File: config.mk
export PLATFORM = ihp-sg13g2
export DESIGN_NAME = writeback_regfile_flat
export DESIGN_NICKNAME = d
export VERILOG_FILES = /design/src/rtl/writeback_regfile_pkg.sv /design/src/rtl/writeback_regfile_if.sv /design/src/rtl/writeback_regfile_regfile_2r1w.sv /design/src/rtl/writeback_regfile.sv /design/src/flat_wrapper.sv
export SDC_FILE = /design/constraint.sdc
export NUM_CORES = 1
export LEC_CHECK = 0
export BUFFER_PORTS_ARGS = -buffer_cell sg13g2_buf_2
export CAP_MARGIN = 5
export CORE_MARGIN = 20
export CORE_UTILIZATION = 53
export DETAILED_ROUTE_END_ITERATION = 6
export PLACE_DENSITY = 0.82
export SLEW_MARGIN = 20
export SYNTH_ARGS = -nofsm -noshare
export SYNTH_HDL_FRONTEND = slang
export SYNTH_HIERARCHICAL = 1
export SYNTH_SLANG_ARGS = --single-unit
File: constraint.sdc
create_clock -name clk -period 2.8 [get_ports clk]
set_input_delay 0.56 -clock clk [delete_from_list [all_inputs] [get_ports clk]]
set_output_delay 0.56 -clock clk [all_outputs]
set_load 0.005 [all_outputs]
File: src/rtl/writeback_regfile_pkg.sv
// Shared CPU definitions: opcode encodings, datapath widths and the register-writing predicate.
// Decode hazard logic uses the same writes_reg() helper as the writeback stage.
package writeback_regfile_pkg;

  localparam int DATA_W    = 16;
  localparam int NREGS     = 8;
  localparam int REG_IDX_W = 3;

  localparam logic [2:0] OP_ADD  = 3'b000;
  localparam logic [2:0] OP_ADDI = 3'b001;
  localparam logic [2:0] OP_NAND = 3'b010;
  localparam logic [2:0] OP_LUI  = 3'b011;
  localparam logic [2:0] OP_SW   = 3'b100;
  localparam logic [2:0] OP_LW   = 3'b101;
  localparam logic [2:0] OP_BEQ  = 3'b110;
  localparam logic [2:0] OP_JALR = 3'b111;

  function automatic logic writes_reg(input logic [2:0] opcode);
    return (opcode != OP_SW) && (opcode != OP_BEQ);
  endfunction

endpackage

File: src/rtl/writeback_regfile_if.sv
// Memory-stage slot, decode read ports and commit/status outputs of the writeback stage.
// The master side drives the slot and read addresses; the slave side is the writeback stage.
interface writeback_regfile_if #(
  parameter int DATA_W = 16,
  parameter int CNT_W  = 32,
  parameter int IDX_W  = 3
);
  logic              bubble_in;
  logic [2:0]        opcode_in;
  logic [IDX_W-1:0]  tgt_in;
  logic [DATA_W-1:0] result_in;
  logic [DATA_W-1:0] mem_rdata;
  logic              halt_in;
  logic [IDX_W-1:0]  raddr0;
  logic [IDX_W-1:0]  raddr1;
  logic [DATA_W-1:0] rdata0;
  logic [DATA_W-1:0] rdata1;
  logic              wb_en;
  logic [IDX_W-1:0]  wb_tgt;
  logic [DATA_W-1:0] wb_data;
  logic              halted;
  logic [CNT_W-1:0]  retired;

  modport master (
    output bubble_in, opcode_in, tgt_in, result_in, mem_rdata, halt_in, raddr0, raddr1,
    input  rdata0, rdata1, wb_en, wb_tgt, wb_data, halted, retired
  );

  modport slave (
    input  bubble_in, opcode_in, tgt_in, result_in, mem_rdata, halt_in, raddr0, raddr1,
    output rdata0, rdata1, wb_en, wb_tgt, wb_data, halted, retired
  );
endinterface

File: src/rtl/writeback_regfile_regfile_2r1w.sv
// NREGS x DATA_W register file, r0 hardwired to zero, two combinational read ports with
// write-through bypass so a commit is visible to readers in the same cycle.
module regfile_2r1w #(
  parameter int DATA_W = 16,
  parameter int NREGS  = 8,
  parameter int IDX_W  = $clog2(NREGS)
) (
  input  logic              clk,
  input  logic              rst,
  input  logic              we_i,
  input  logic [IDX_W-1:0]  waddr_i,
  input  logic [DATA_W-1:0] wdata_i,
  input  logic [IDX_W-1:0]  raddr0_i,
  input  logic [IDX_W-1:0]  raddr1_i,
  output logic [DATA_W-1:0] rdata0_o,
  output logic [DATA_W-1:0] rdata1_o
);

  logic [DATA_W-1:0] regs_q [1:NREGS-1];

  always_ff @(posedge clk or posedge rst) begin
    if (rst) begin
      for (int i = 1; i < NREGS; i++) begin
        regs_q[i] <= '0;
      end
    end else if (we_i && (waddr_i != '0)) begin
      regs_q[waddr_i] <= wdata_i;
    end
  end

  function automatic logic [DATA_W-1:0] read_port(input logic [IDX_W-1:0] ra);
    if (ra == '0) begin
      return '0;
    end else if (we_i && (ra == waddr_i)) begin
      return wdata_i;
    end
    return regs_q[ra];
  endfunction

  assign rdata0_o = read_port(raddr0_i);
  assign rdata1_o = read_port(raddr1_i);

endmodule

File: src/rtl/writeback_regfile.sv
// Writeback stage: commits memory-stage results to the register file, exposes the commit bus,
// latches a sticky halt and counts retired instructions. Zero-latency commit, no backpressure.
module writeback_regfile
  import writeback_regfile_pkg::*;
#(
  parameter int DATA_W = writeback_regfile_pkg::DATA_W,
  parameter int NREGS  = writeback_regfile_pkg::NREGS,
  parameter int CNT_W  = 32
) (
  input  logic                clk,
  input  logic                rst,
  writeback_regfile_if.slave  bus
);

  localparam int IDX_W = $clog2(NREGS);

  logic             halted_q, halted_d;
  logic [CNT_W-1:0] retired_q, retired_d;
  logic             slot_vld;
  logic             wb_en;
  logic [DATA_W-1:0] wb_data;

  // Bubble gates everything first so X on the other slot fields cannot leak into state.
  assign slot_vld = !bus.bubble_in && !halted_q;
  assign wb_en    = slot_vld && !bus.halt_in && writes_reg(bus.opcode_in) && (bus.tgt_in != '0);
  assign wb_data  = (bus.opcode_in == OP_LW) ? bus.mem_rdata : bus.result_in;

  always_comb begin
    halted_d  = halted_q;
    retired_d = retired_q;
    if (slot_vld && bus.halt_in) begin
      halted_d = 1'b1;
    end
    if (slot_vld && (retired_q != {CNT_W{1'b1}})) begin
      retired_d = retired_q + 1'b1;
    end
  end

  always_ff @(posedge clk or posedge rst) begin
    if (rst) begin
      halted_q  <= 1'b0;
      retired_q <= '0;
    end else begin
      halted_q  <= halted_d;
      retired_q <= retired_d;
    end
  end

  regfile_2r1w #(
    .DATA_W (DATA_W),
    .NREGS  (NREGS),
    .IDX_W  (IDX_W)
  ) u_regfile (
    .clk      (clk),
    .rst      (rst),
    .we_i     (wb_en),
    .waddr_i  (bus.tgt_in),
    .wdata_i  (wb_data),
    .raddr0_i (bus.raddr0),
    .raddr1_i (bus.raddr1),
    .rdata0_o (bus.rdata0),
    .rdata1_o (bus.rdata1)
  );

  assign bus.wb_en   = wb_en;
  assign bus.wb_tgt  = bus.tgt_in;
  assign bus.wb_data = wb_data;
  assign bus.halted  = halted_q;
  assign bus.retired = retired_q;

endmodule

File: src/flat_wrapper.sv
// flat-port wrapper written by rule: the top's interface ports become plain ports
module writeback_regfile_flat import writeback_regfile_pkg::*;
#(
  parameter int DATA_W = writeback_regfile_pkg::DATA_W,
  parameter int NREGS  = writeback_regfile_pkg::NREGS,
  parameter int CNT_W  = 32
)
  (clk, rst, bus_bubble_in, bus_opcode_in, bus_tgt_in, bus_result_in, bus_mem_rdata, bus_halt_in, bus_raddr0, bus_raddr1, bus_rdata0, bus_rdata1, bus_wb_en, bus_wb_tgt, bus_wb_data, bus_halted, bus_retired);
  writeback_regfile_if #(.DATA_W(DATA_W), .CNT_W(CNT_W), .IDX_W(3)) bus_i ();
  input  logic clk;
  input  logic rst;
  input wire logic [$bits(bus_i.bubble_in)-1:0] bus_bubble_in;
  input wire logic [$bits(bus_i.opcode_in)-1:0] bus_opcode_in;
  input wire logic [$bits(bus_i.tgt_in)-1:0] bus_tgt_in;
  input wire logic [$bits(bus_i.result_in)-1:0] bus_result_in;
  input wire logic [$bits(bus_i.mem_rdata)-1:0] bus_mem_rdata;
  input wire logic [$bits(bus_i.halt_in)-1:0] bus_halt_in;
  input wire logic [$bits(bus_i.raddr0)-1:0] bus_raddr0;
  input wire logic [$bits(bus_i.raddr1)-1:0] bus_raddr1;
  output wire logic [$bits(bus_i.rdata0)-1:0] bus_rdata0;
  output wire logic [$bits(bus_i.rdata1)-1:0] bus_rdata1;
  output wire logic [$bits(bus_i.wb_en)-1:0] bus_wb_en;
  output wire logic [$bits(bus_i.wb_tgt)-1:0] bus_wb_tgt;
  output wire logic [$bits(bus_i.wb_data)-1:0] bus_wb_data;
  output wire logic [$bits(bus_i.halted)-1:0] bus_halted;
  output wire logic [$bits(bus_i.retired)-1:0] bus_retired;
  assign bus_i.bubble_in = bus_bubble_in;
  assign bus_i.opcode_in = bus_opcode_in;
  assign bus_i.tgt_in = bus_tgt_in;
  assign bus_i.result_in = bus_result_in;
  assign bus_i.mem_rdata = bus_mem_rdata;
  assign bus_i.halt_in = bus_halt_in;
  assign bus_i.raddr0 = bus_raddr0;
  assign bus_i.raddr1 = bus_raddr1;
  assign bus_rdata0 = bus_i.rdata0;
  assign bus_rdata1 = bus_i.rdata1;
  assign bus_wb_en = bus_i.wb_en;
  assign bus_wb_tgt = bus_i.wb_tgt;
  assign bus_wb_data = bus_i.wb_data;
  assign bus_halted = bus_i.halted;
  assign bus_retired = bus_i.retired;
  writeback_regfile #(.DATA_W(DATA_W), .NREGS(NREGS), .CNT_W(CNT_W)) u_core (.clk(clk), .rst(rst), .bus(bus_i));
endmodule
==> results of run 1 <==
## per-stage QoR
| stage | cells | setup slack [ps] |
|---|---|---|
| 2_1_floorplan | 753 | 110.2 |
| 3_3_place_gp | 910 | 341.0 |
| 3_5_place_dp | 910 | 307.0 |
| 4_1_cts | 974 | 303.6 |
| 5_1_grt | 974 | 164.8 |
| 6_report | 974 | 261.5 |
## state kept, by name, indices dropped and copies added (netlist names)
| register | count |
|---|---|
| u_core/bus.halted | 1 |
| u_core/u_regfile/regs_q | 112 |
| u_core/bus.retired | 32 |
## layer usage
metal   GRT usage, %  wire, um  vias up
Metal4             0       783        2
Metal2         23.25     16860     3112
Metal3         16.00     15300      179
Metal1             -         -     3288
Metal5             0        13        -
## worst max-delay path by stage
| stage | from | slack (ps) | endpoint | cells after the start |
|---|---|---|---|---|
| final | bus_bubble_in | 260 | bus_rdata0[3] | 10 |
| after global routing | bus_bubble_in | 160 | bus_rdata0[4] | 10 |
| after CTS | bus_bubble_in | 300 | bus_rdata0[1] | 10 |
| after detailed placement | bus_bubble_in | 310 | bus_rdata0[1] | 10 |
| after global placement | bus_bubble_in | 340 | bus_rdata0[3] | 10 |
| after floorplan | rst | 110 | u_core/u_regfile/regs_q[0] | 1 |
## cells by family after synthesis
logic type      count (synthesis)  share of synthesized area (%)
compound gates                126                          8.545
flops                         145                          44.66
mux                           209                          26.19
xor+xnor                       25                          2.282
buf+inv                        90                          8.944
simple gates                  158                          9.377
## layout make-up
| class | count | area share, % |
|---|---|---|
| clock buffers | 49 | 8.294 |
| clock inverters | 15 | 0.4502 |
| inverters | 11 | 0.3302 |
| multi-input cells | 518 | 40.70 |
| flip-flops and latches | 145 | 39.17 |
| repair buffers | 236 | 11.06 |
## cells in the final DEF, fill, tap and decap left out, drive strengths merged
| master | Yosys | final |
|---|---|---|
| nand2 | 27 | 27 |
| nor3 | 11 | 11 |
| a21oi | 40 | 40 |
| nor2b | 14 | 14 |
| nand3b | 2 | 2 |
| xor2 | 2 | 2 |
| nand3 | 17 | 17 |
| mux2 | 193 | 193 |
| or4 | 1 | 1 |
| and4 | 5 | 5 |
| a221oi | 2 | 2 |
| or2 | 4 | 4 |
| nand4 | 19 | 19 |
| xnor2 | 23 | 23 |
| buf | 79 | 285 |
| or3 | 2 | 2 |
| dfrbpq | 145 | 145 |
| nor4 | 3 | 3 |
| a21o | 17 | 17 |
| and3 | 4 | 4 |
| nand2b | 3 | 3 |
| o21ai | 20 | 20 |
| mux4 | 16 | 16 |
| inv | 11 | 26 |
| nor2 | 32 | 32 |
| a22oi | 47 | 47 |
| and2 | 14 | 14 |
## power groups by stage
stage | clock [W] | sequential (W) | combinational, W
2_1_floorplan | 0 | 0.00297 | 0.000289
3_3_place_gp | 0 | 0.00297 | 0.000380
3_5_place_dp | 0 | 0.00297 | 0.000386
4_1_cts | 0.00246 | 0.00295 | 0.000390
5_1_grt | 0.00256 | 0.00296 | 0.000421
6_report | 0.00246 | 0.00295 | 0.000389
==> flow_metrics.tcl, run 1 <==
set metrics [dict create \
    outcome "complete, but fails checks" \
    violations "fanout limit" \
    chipWidth_um 213.2 \
    htreeDepth 5 \
    timing.reg2reg.setup_slack_ps 980 \
    dr_iter_0_viols 430 \
    global_route_wire_length_before_repair_um 49820 \
    power.leakage_nw 844.6 \
    final-setup-viol-count 0 \
    detail_route.first_pass.iterations 5 \
    die_y_um 213.2 \
    timing.critical_path.slowest_stage_cell "sg13g2_o21ai_1" \
    cpLargestDelayFamily "buffers and inverters" \
    cell_breakdown_of_the_critical_path "buf_2 -> or2_1 -> nor4_1 -> buf_1 -> and3_2 -> o21ai_1 -> o21ai_1 -> buf_1 -> o21ai_1 -> buf_2" \
    p_sw_share_pct 17.05 \
    clkSinkCount 145 \
    crit_path_frequent_cell "sg13g2_o21ai_1" \
    critical_path.startpoint_type "input port" \
    clock_power_share_pct 42.4 \
    max_frequency_mhz 393.9 \
    final_layout_size_suffix_gt1_share_pct 25.98 \
    finalClockSkew_ps 18.83 \
    clk_transition_reported_paths_ps 20 \
    routed-via-count 6581 \
    postCtsResizedCells 0 \
    core.rowCount 45 \
    synthToLayoutAreaGrowth_pct 14.01 \
    hold_path_startpoint "u_core/bus.retired[15]" \
    depth_of_the_worst_register_to_register_path 6 \
    power_w 0.005798 \
    power.sequential.fraction_pct 50.9 \
    pin_count 133 \
    synth_largest_type_area_fraction_pct 44.66 \
    worst_r2r_startpoint "u_core/bus.halted" \
    fin_area_mm2 0.01813 \
    timing.critical_path.required_ps 2240 \
    worstSetupPathType "in2out" \
    count_of_state_elements_after_synthesis 145 \
    avgSynthCellArea_um2 21.12 \
    final_net_count 1009 \
    placeable_core_area_mm2 0.02939 \
    hold_ws_ps 284.0 \
    area.sequential_mm2 0.007103 \
    post_dr_vias_cell 6.757 \
    crit_fanout 8 \
    fin_util_pct 61.70 \
    grt.total_usage_pct 9.620 \
    floorplan.tapcells 0 \
    synthDistinctLibCells 38 \
    post-cts-setup-buffers 0 \
    drt-wirelength-per-cell_um 33.83 \
    hold-path-cell-count 1 \
    synthTopCellsByCount "sg13g2_mux2_1, sg13g2_dfrbpq_1, sg13g2_a22oi_1" \
    ir_drop_uv 3149 \
    max_stage_delay_ps 250 \
    first_global_vias 6928 \
    synth_seq_area_share_pct 44.66 \
    place_hpwl_um 24780 \
    worst_pin_slew_ps 681.5 \
    fanout_violations 1 \
    maxCapViolCount 0 \
    cts_hold_buffers 0 \
    hold_viol 0 \
    fillerInstances 1403 \
    maximum_number_of_pins_on_one_net_before_global_route_repair 17 \
    grt.overflow.total 0 \
    finalWirelength_um 32950 \
    hold_path.class "reg2reg" \
    io_buffers 132 \
    cts_tree "built" \
    clock_latency_ps 380 \
    synth_area_leaders "sg13g2_dfrbpq_1, sg13g2_mux2_1, sg13g2_buf_8" \
    multi_input_area_mm2 0.007381 \
    timing.max_slew.rel_slack_pct 72.82 \
    fin_setup_tns_ps 0 \
    total_placed_instance_area_mm2 0.01655 \
    p_per_area_mw_per_mm2 319.7 \
    initial_utilization_pct 54.12 \
    report.final.slew_viol_count 0 \
    p_sw_w 0.0009888 \
    p_int_w 0.004808 \
    whs_endpoint "u_core/bus.retired[15]" \
    antenna_found_initial 0 \
    comb_power_share_pct 6.7 \
    cts_made_buffers 49 \
    r2r_end "u_core/u_regfile/regs_q[107]" \
    crit_arrival_ps 1980 \
    synth_nets 801 \
    synthDominantAreaCellType "sg13g2_dfrbpq_1" \
    fin_crit_ps 2538 \
    mappedNetlistArea_mm2 0.01591 \
    total_number_of_yosys_warnings 5 \
    synth_top_flop_cell "sg13g2_dfrbpq_1" \
    routabilityCongestion 0.5544 \
    antenna_cells 0 \
    cp-end-kind "output port" \
    antenna_left 0 \
    post-route-period-util_pct 90.66 \
    clk_root_buffer_cell "sg13g2_buf_8" \
    clock_path_buffers 3 \
    syn_inst 753 \
    floorplan.die_area_mm2 0.04547 \
    rsz_0062_raised_after_global_routing "no" \
    cp.buffers_inverters 4 \
    synthMostInstantiatedCell "sg13g2_mux2_1" \
    drcViolationCount 0 \
]
(Power assumes the default switching activity.)
==> inputs of run 2 (changes only) <==
PLACE_DENSITY = 0.84   (was 0.82)
==> flow_metrics.tcl, run 2 (synthesized netlist as in run 1, its figures left out) <==
set metrics [dict create \
    outcome "complete, but fails checks" \
    violations "fanout limit" \
    final_layout_size_suffix_gt1_share_pct 25.18 \
    power.leakage_nw 853.3 \
    clk_transition_reported_paths_ps 20 \
    global_route_wire_length_before_repair_um 50760 \
    p_per_area_mw_per_mm2 320.4 \
    rsz_0062_raised_after_global_routing "no" \
    clkSinkCount 145 \
    antenna_left 0 \
    maxCapViolCount 0 \
    hold_ws_ps 289.1 \
    initial_utilization_pct 54.12 \
    crit_fanout 7 \
    antenna_found_initial 0 \
    critical_path.startpoint_type "input port" \
    worstSetupPathType "in2out" \
    placement.setup.worst_slack_ps 154.0 \
    routed-via-count 6616 \
    fin_util_pct 61.71 \
    post-route-period-util_pct 90.22 \
    cts_hold_buffers 0 \
    first_global_vias 6786 \
    placeable_core_area_mm2 0.02939 \
    crit_arrival_ps 1970 \
    fanout_violations 1 \
    final-setup-viol-count 0 \
    timing.final.ws_setup_ps 273.8 \
    synthToLayoutAreaGrowth_pct 14.03 \
    post-cts-setup-buffers 0 \
    layout.cells.most_common_list "sg13g2_mux2_1, sg13g2_dfrbpq_1, sg13g2_buf_2, sg13g2_buf_1, sg13g2_a22oi_1" \
    cp-end-kind "output port" \
    cts_tree "built" \
    hold_path.class "reg2reg" \
    timing.critical_path.required_ps 2240 \
    finalClockSkew_ps 2.539 \
    grt.total_usage_pct 9.841 \
    place_hpwl_um 25180 \
    grt.overflow.total 0 \
    timing.max_slew.rel_slack_pct 76.64 \
    htreeDepth 5 \
    fin_crit_ps 2526 \
    layout.cells.most_common "sg13g2_mux2_1" \
    fin_setup_tns_ps 0 \
    io_buffers 132 \
    maximum_number_of_pins_on_one_net_before_global_route_repair 17 \
    dr_iter_0_viols 439 \
    report.final.slew_viol_count 0 \
    die_y_um 213.2 \
    finalWirelength_um 33770 \
    timing.reg2reg.setup_slack_ps 960 \
    post_dr_vias_cell 6.772 \
    routabilityCongestion 0.5530 \
    clock_path_buffers 3 \
    worst_pin_slew_ps 585.6 \
    ir_drop_uv 3758 \
    regMostFlops "u_core/u_regfile/regs_q" \
    hold_viol 0 \
    largest_reg_flops 112 \
    drt-wirelength-per-cell_um 34.57 \
    core.rowCount 45 \
    clk_root_buffer_cell "sg13g2_buf_8" \
    chipWidth_um 213.2 \
    final_net_count 1012 \
    max_frequency_mhz 395.9 \
    postCtsResizedCells 0 \
    antenna_cells 0 \
    fillerInstances 1357 \
    cts_made_buffers 49 \
    detail_route.first_pass.iterations 5 \
    pin_count 133 \
    clock_latency_ps 370 \
    floorplan.die_area_mm2 0.04547 \
    floorplan.tapcells 0 \
    drcViolationCount 0 \
]
[run 2: cell types whose count changed in the layout (fill, tap and decap cells not counted), sizes merged]
cell  change
buf       +3
[run 2: path summary, 6_finish.rpt]
kind / start / end / cells past startpoint
min reg2reg: u_core/bus.retired[15] / u_core/bus.retired[15] / 1
max reg2reg: u_core/bus.halted / u_core/u_regfile/regs_q[31] / 7
max: bus_bubble_in / bus_rdata1[3] / 10
max in group asynchronous: rst / u_core/u_regfile/regs_q[1] / 5
min in group asynchronous: rst / u_core/bus.retired[20] / 2
min: u_core/bus.retired[15] / u_core/bus.retired[15] / 1
[run 2: cell type report]
type                    count  area (um^2)  share of cell area, %
multi-input cells         518         7392                  40.75
repair buffers            239         1998                  11.01
clock buffers              49         1504                  8.292
clock inverters            15        81.65                 0.4501
inverters                  11        59.88                 0.3301
flip-flops and latches    145         7103                  39.16
[run 2: critical path, stage by stage]
cell and delay, ps:
sg13g2_buf_2 70, sg13g2_or2_1 130, sg13g2_nor4_2 200, sg13g2_buf_1 180
sg13g2_nand4_1 120, sg13g2_o21ai_1 140, sg13g2_buf_1 260, sg13g2_nor3_1 110
sg13g2_a21o_1 130, sg13g2_buf_2 80
[run 2: per-stage QoR]
step | area (um^2) | power, W | cells
2_1_floorplan | 15910 | 0.003256 | 753
4_1_cts | 18130 | 0.005818 | 977
6_report | 18140 | 0.005812 | 977
5_1_grt | 18140 | 0.005957 | 977
3_3_place_gp | 16540 | 0.003350 | 913
3_5_place_dp | 16540 | 0.003362 | 913
[run 2: routing by layer]
metal / track usage [%] / wire length (um) / vias to the layer above
Metal4: 0.1963 / 1084 / 4
Metal2: 23.97 / 17260 / 3108
Metal3: 16.08 / 15390 / 196
Metal1: - / - / 3308
Metal5: 0 / 42 / -
[run 2: where the power goes]
group	internal, W	switching, W
Sequential	0.00290	0.0000468
Clock	0.00171	0.000758
Combinational	0.000195	0.000199
Total	0.00481	0.00100
==> inputs of run 3 (changes only) <==
CELL_PAD_IN_SITES_DETAIL_PLACEMENT = 1   (was default)
CELL_PAD_IN_SITES_GLOBAL_PLACEMENT = 1   (was default)
CORE_MARGIN = 22   (was 20)
CORE_UTILIZATION = 44   (was 53)
==> flow_metrics.tcl, run 3 (synthesized netlist as in run 1, its figures left out) <==
set metrics [dict create \
    clk_root_buffer_cell "sg13g2_buf_8" \
    r2r_end "u_core/u_regfile/regs_q[58]" \
    first_global_vias 7246 \
    die_y_um 234.1 \
    antenna_left 0 \
    timing.reg2reg.setup_slack_ps 890 \
    crit_fanout 8 \
    htreeDepth 5 \
    post-cts-setup-buffers 0 \
    largest_reg_flops 112 \
    final-setup-viol-count 0 \
    cts_tree "built" \
    hold_path.class "reg2reg" \
    drcViolationCount 0 \
    dr_iter_0_viols 380 \
    core.rowCount 50 \
    initial_utilization_pct 44.39 \
    area.sequential_mm2 0.007103 \
    finalClockSkew_ps 7.693 \
    layout.cells.most_common "sg13g2_mux2_1" \
    placeable_core_area_mm2 0.03583 \
    io_buffers 132 \
    hold_viol 0 \
    clkSinkCount 145 \
    whs_endpoint "u_core/bus.retired[19]" \
    final_net_count 1011 \
    report.final.slew_viol_count 0 \
    fanout_violations 1 \
    fin_crit_ps 2556 \
    critical_path.startpoint_type "input port" \
    pin_count 133 \
    regMostFlops "u_core/u_regfile/regs_q" \
    clk_transition_reported_paths_ps 30 \
    placement.setup.worst_slack_ps 260.9 \
    p_int_w 0.004808 \
    depth_of_the_worst_register_to_register_path 7 \
    clock_power_share_pct 42.4 \
    chipWidth_um 234.1 \
    grt.overflow.total 0 \
    cp-end-kind "output port" \
    floorplan.die_area_mm2 0.05482 \
    drt-wirelength-per-cell_um 38.87 \
    multi_input_area_mm2 0.007381 \
    global_route_wire_length_before_repair_um 56940 \
    cts_made_buffers 49 \
    clock_path_buffers 3 \
    postCtsResizedCells 0 \
    antenna_cells 0 \
    hold_path_startpoint "u_core/bus.retired[19]" \
    finalWirelength_um 37940 \
    comb_power_share_pct 6.9 \
    total_placed_instance_area_mm2 0.01655 \
    place_hpwl_um 28270 \
    power.leakage_nw 1150 \
    power.sequential.fraction_pct 50.7 \
    routed-via-count 6739 \
    violations "fanout limit" \
    grt.total_usage_pct 9.190 \
    fillerInstances 2249 \
    clock_latency_ps 370 \
    maxCapViolCount 0 \
    floorplan.tapcells 0 \
    layout.cells.most_common_list "sg13g2_mux2_1, sg13g2_buf_2, sg13g2_dfrbpq_1, sg13g2_buf_1, sg13g2_a22oi_1" \
    hold-path-cell-count 1 \
    timing.max_slew.rel_slack_pct 66.22 \
    antenna_found_initial 0 \
    worst_r2r_startpoint "u_core/bus.halted" \
    detail_route.first_pass.iterations 4 \
    synthToLayoutAreaGrowth_pct 14.02 \
    ir_drop_uv 4096 \
    fin_setup_tns_ps 0 \
    worstSetupPathType "in2out" \
    final_layout_size_suffix_gt1_share_pct 25.51 \
    p_sw_share_pct 17.55 \
    crit_arrival_ps 2000 \
    routabilityCongestion 0.5463 \
    fin_area_mm2 0.01814 \
    hold_ws_ps 290.3 \
    maximum_number_of_pins_on_one_net_before_global_route_repair 17 \
    post_dr_vias_cell 6.905 \
    timing.critical_path.required_ps 2240 \
    outcome "complete, but fails checks" \
    worst_pin_slew_ps 847.0 \
    p_per_area_mw_per_mm2 321.6 \
    rsz_0062_raised_after_global_routing "no" \
    p_sw_w 0.001024 \
    max_frequency_mhz 391.2 \
    cts_hold_buffers 0 \
    post-route-period-util_pct 91.29 \
    timing.final.ws_setup_ps 243.8 \
]
==> run 3: critical path: stages <==
cell	delay [ps]
sg13g2_buf_2	70
sg13g2_or2_1	120
sg13g2_nor4_1	200
sg13g2_and3_2	220
sg13g2_o21ai_1	60
sg13g2_o21ai_1	330
sg13g2_o21ai_1	300
sg13g2_buf_2	140
==> run 3: per-stage QoR <==
stage / util (%) / cells / power (W)
floorplan: - / 753 / 0.003256
finish: 50.61 / 976 / 0.005833
detailed placement: 46.19 / 912 / 0.003377
CTS: 50.61 / 976 / 0.005850
global placement: 46.19 / 912 / 0.003363
global route: 50.61 / 976 / 0.005984
==> run 3: worst max path at each step <==
stage,startpoint,endpoint
floorplan,rst,u_core/u_regfile/regs_q[0]
global placement,bus_bubble_in,bus_rdata1[8]
detailed placement,bus_bubble_in,bus_rdata1[8]
CTS,bus_bubble_in,bus_rdata1[8]
global route,bus_bubble_in,bus_rdata0[13]
finish,bus_bubble_in,bus_rdata0[13]
==> run 3: power groups by stage <==
stage	logic [W]	registers [W]	clock network, W
final	0.000403	0.00295	0.00248
after global placement	0.000390	0.00297	0
after detailed placement	0.000401	0.00298	0
after CTS	0.000405	0.00295	0.00249
after global routing	0.000437	0.00296	0.00259
after floorplan	0.000289	0.00297	0
==> run 3: final cells by class <==
class                   instances  area share (%)
clock buffers                  49           8.293
clock inverters                15          0.4502
inverters                      11          0.3301
multi-input cells             518           40.70
flip-flops and latches        145           39.17
repair buffers                238           11.06
==> run 3: metal layers <==
metal	GRT usage, %	wire length, um	share of wire (%)
Metal4	0.07221	953	2.5
Metal2	23.24	20070	53
Metal3	14.43	16910	45
Metal5	0	11	0.029
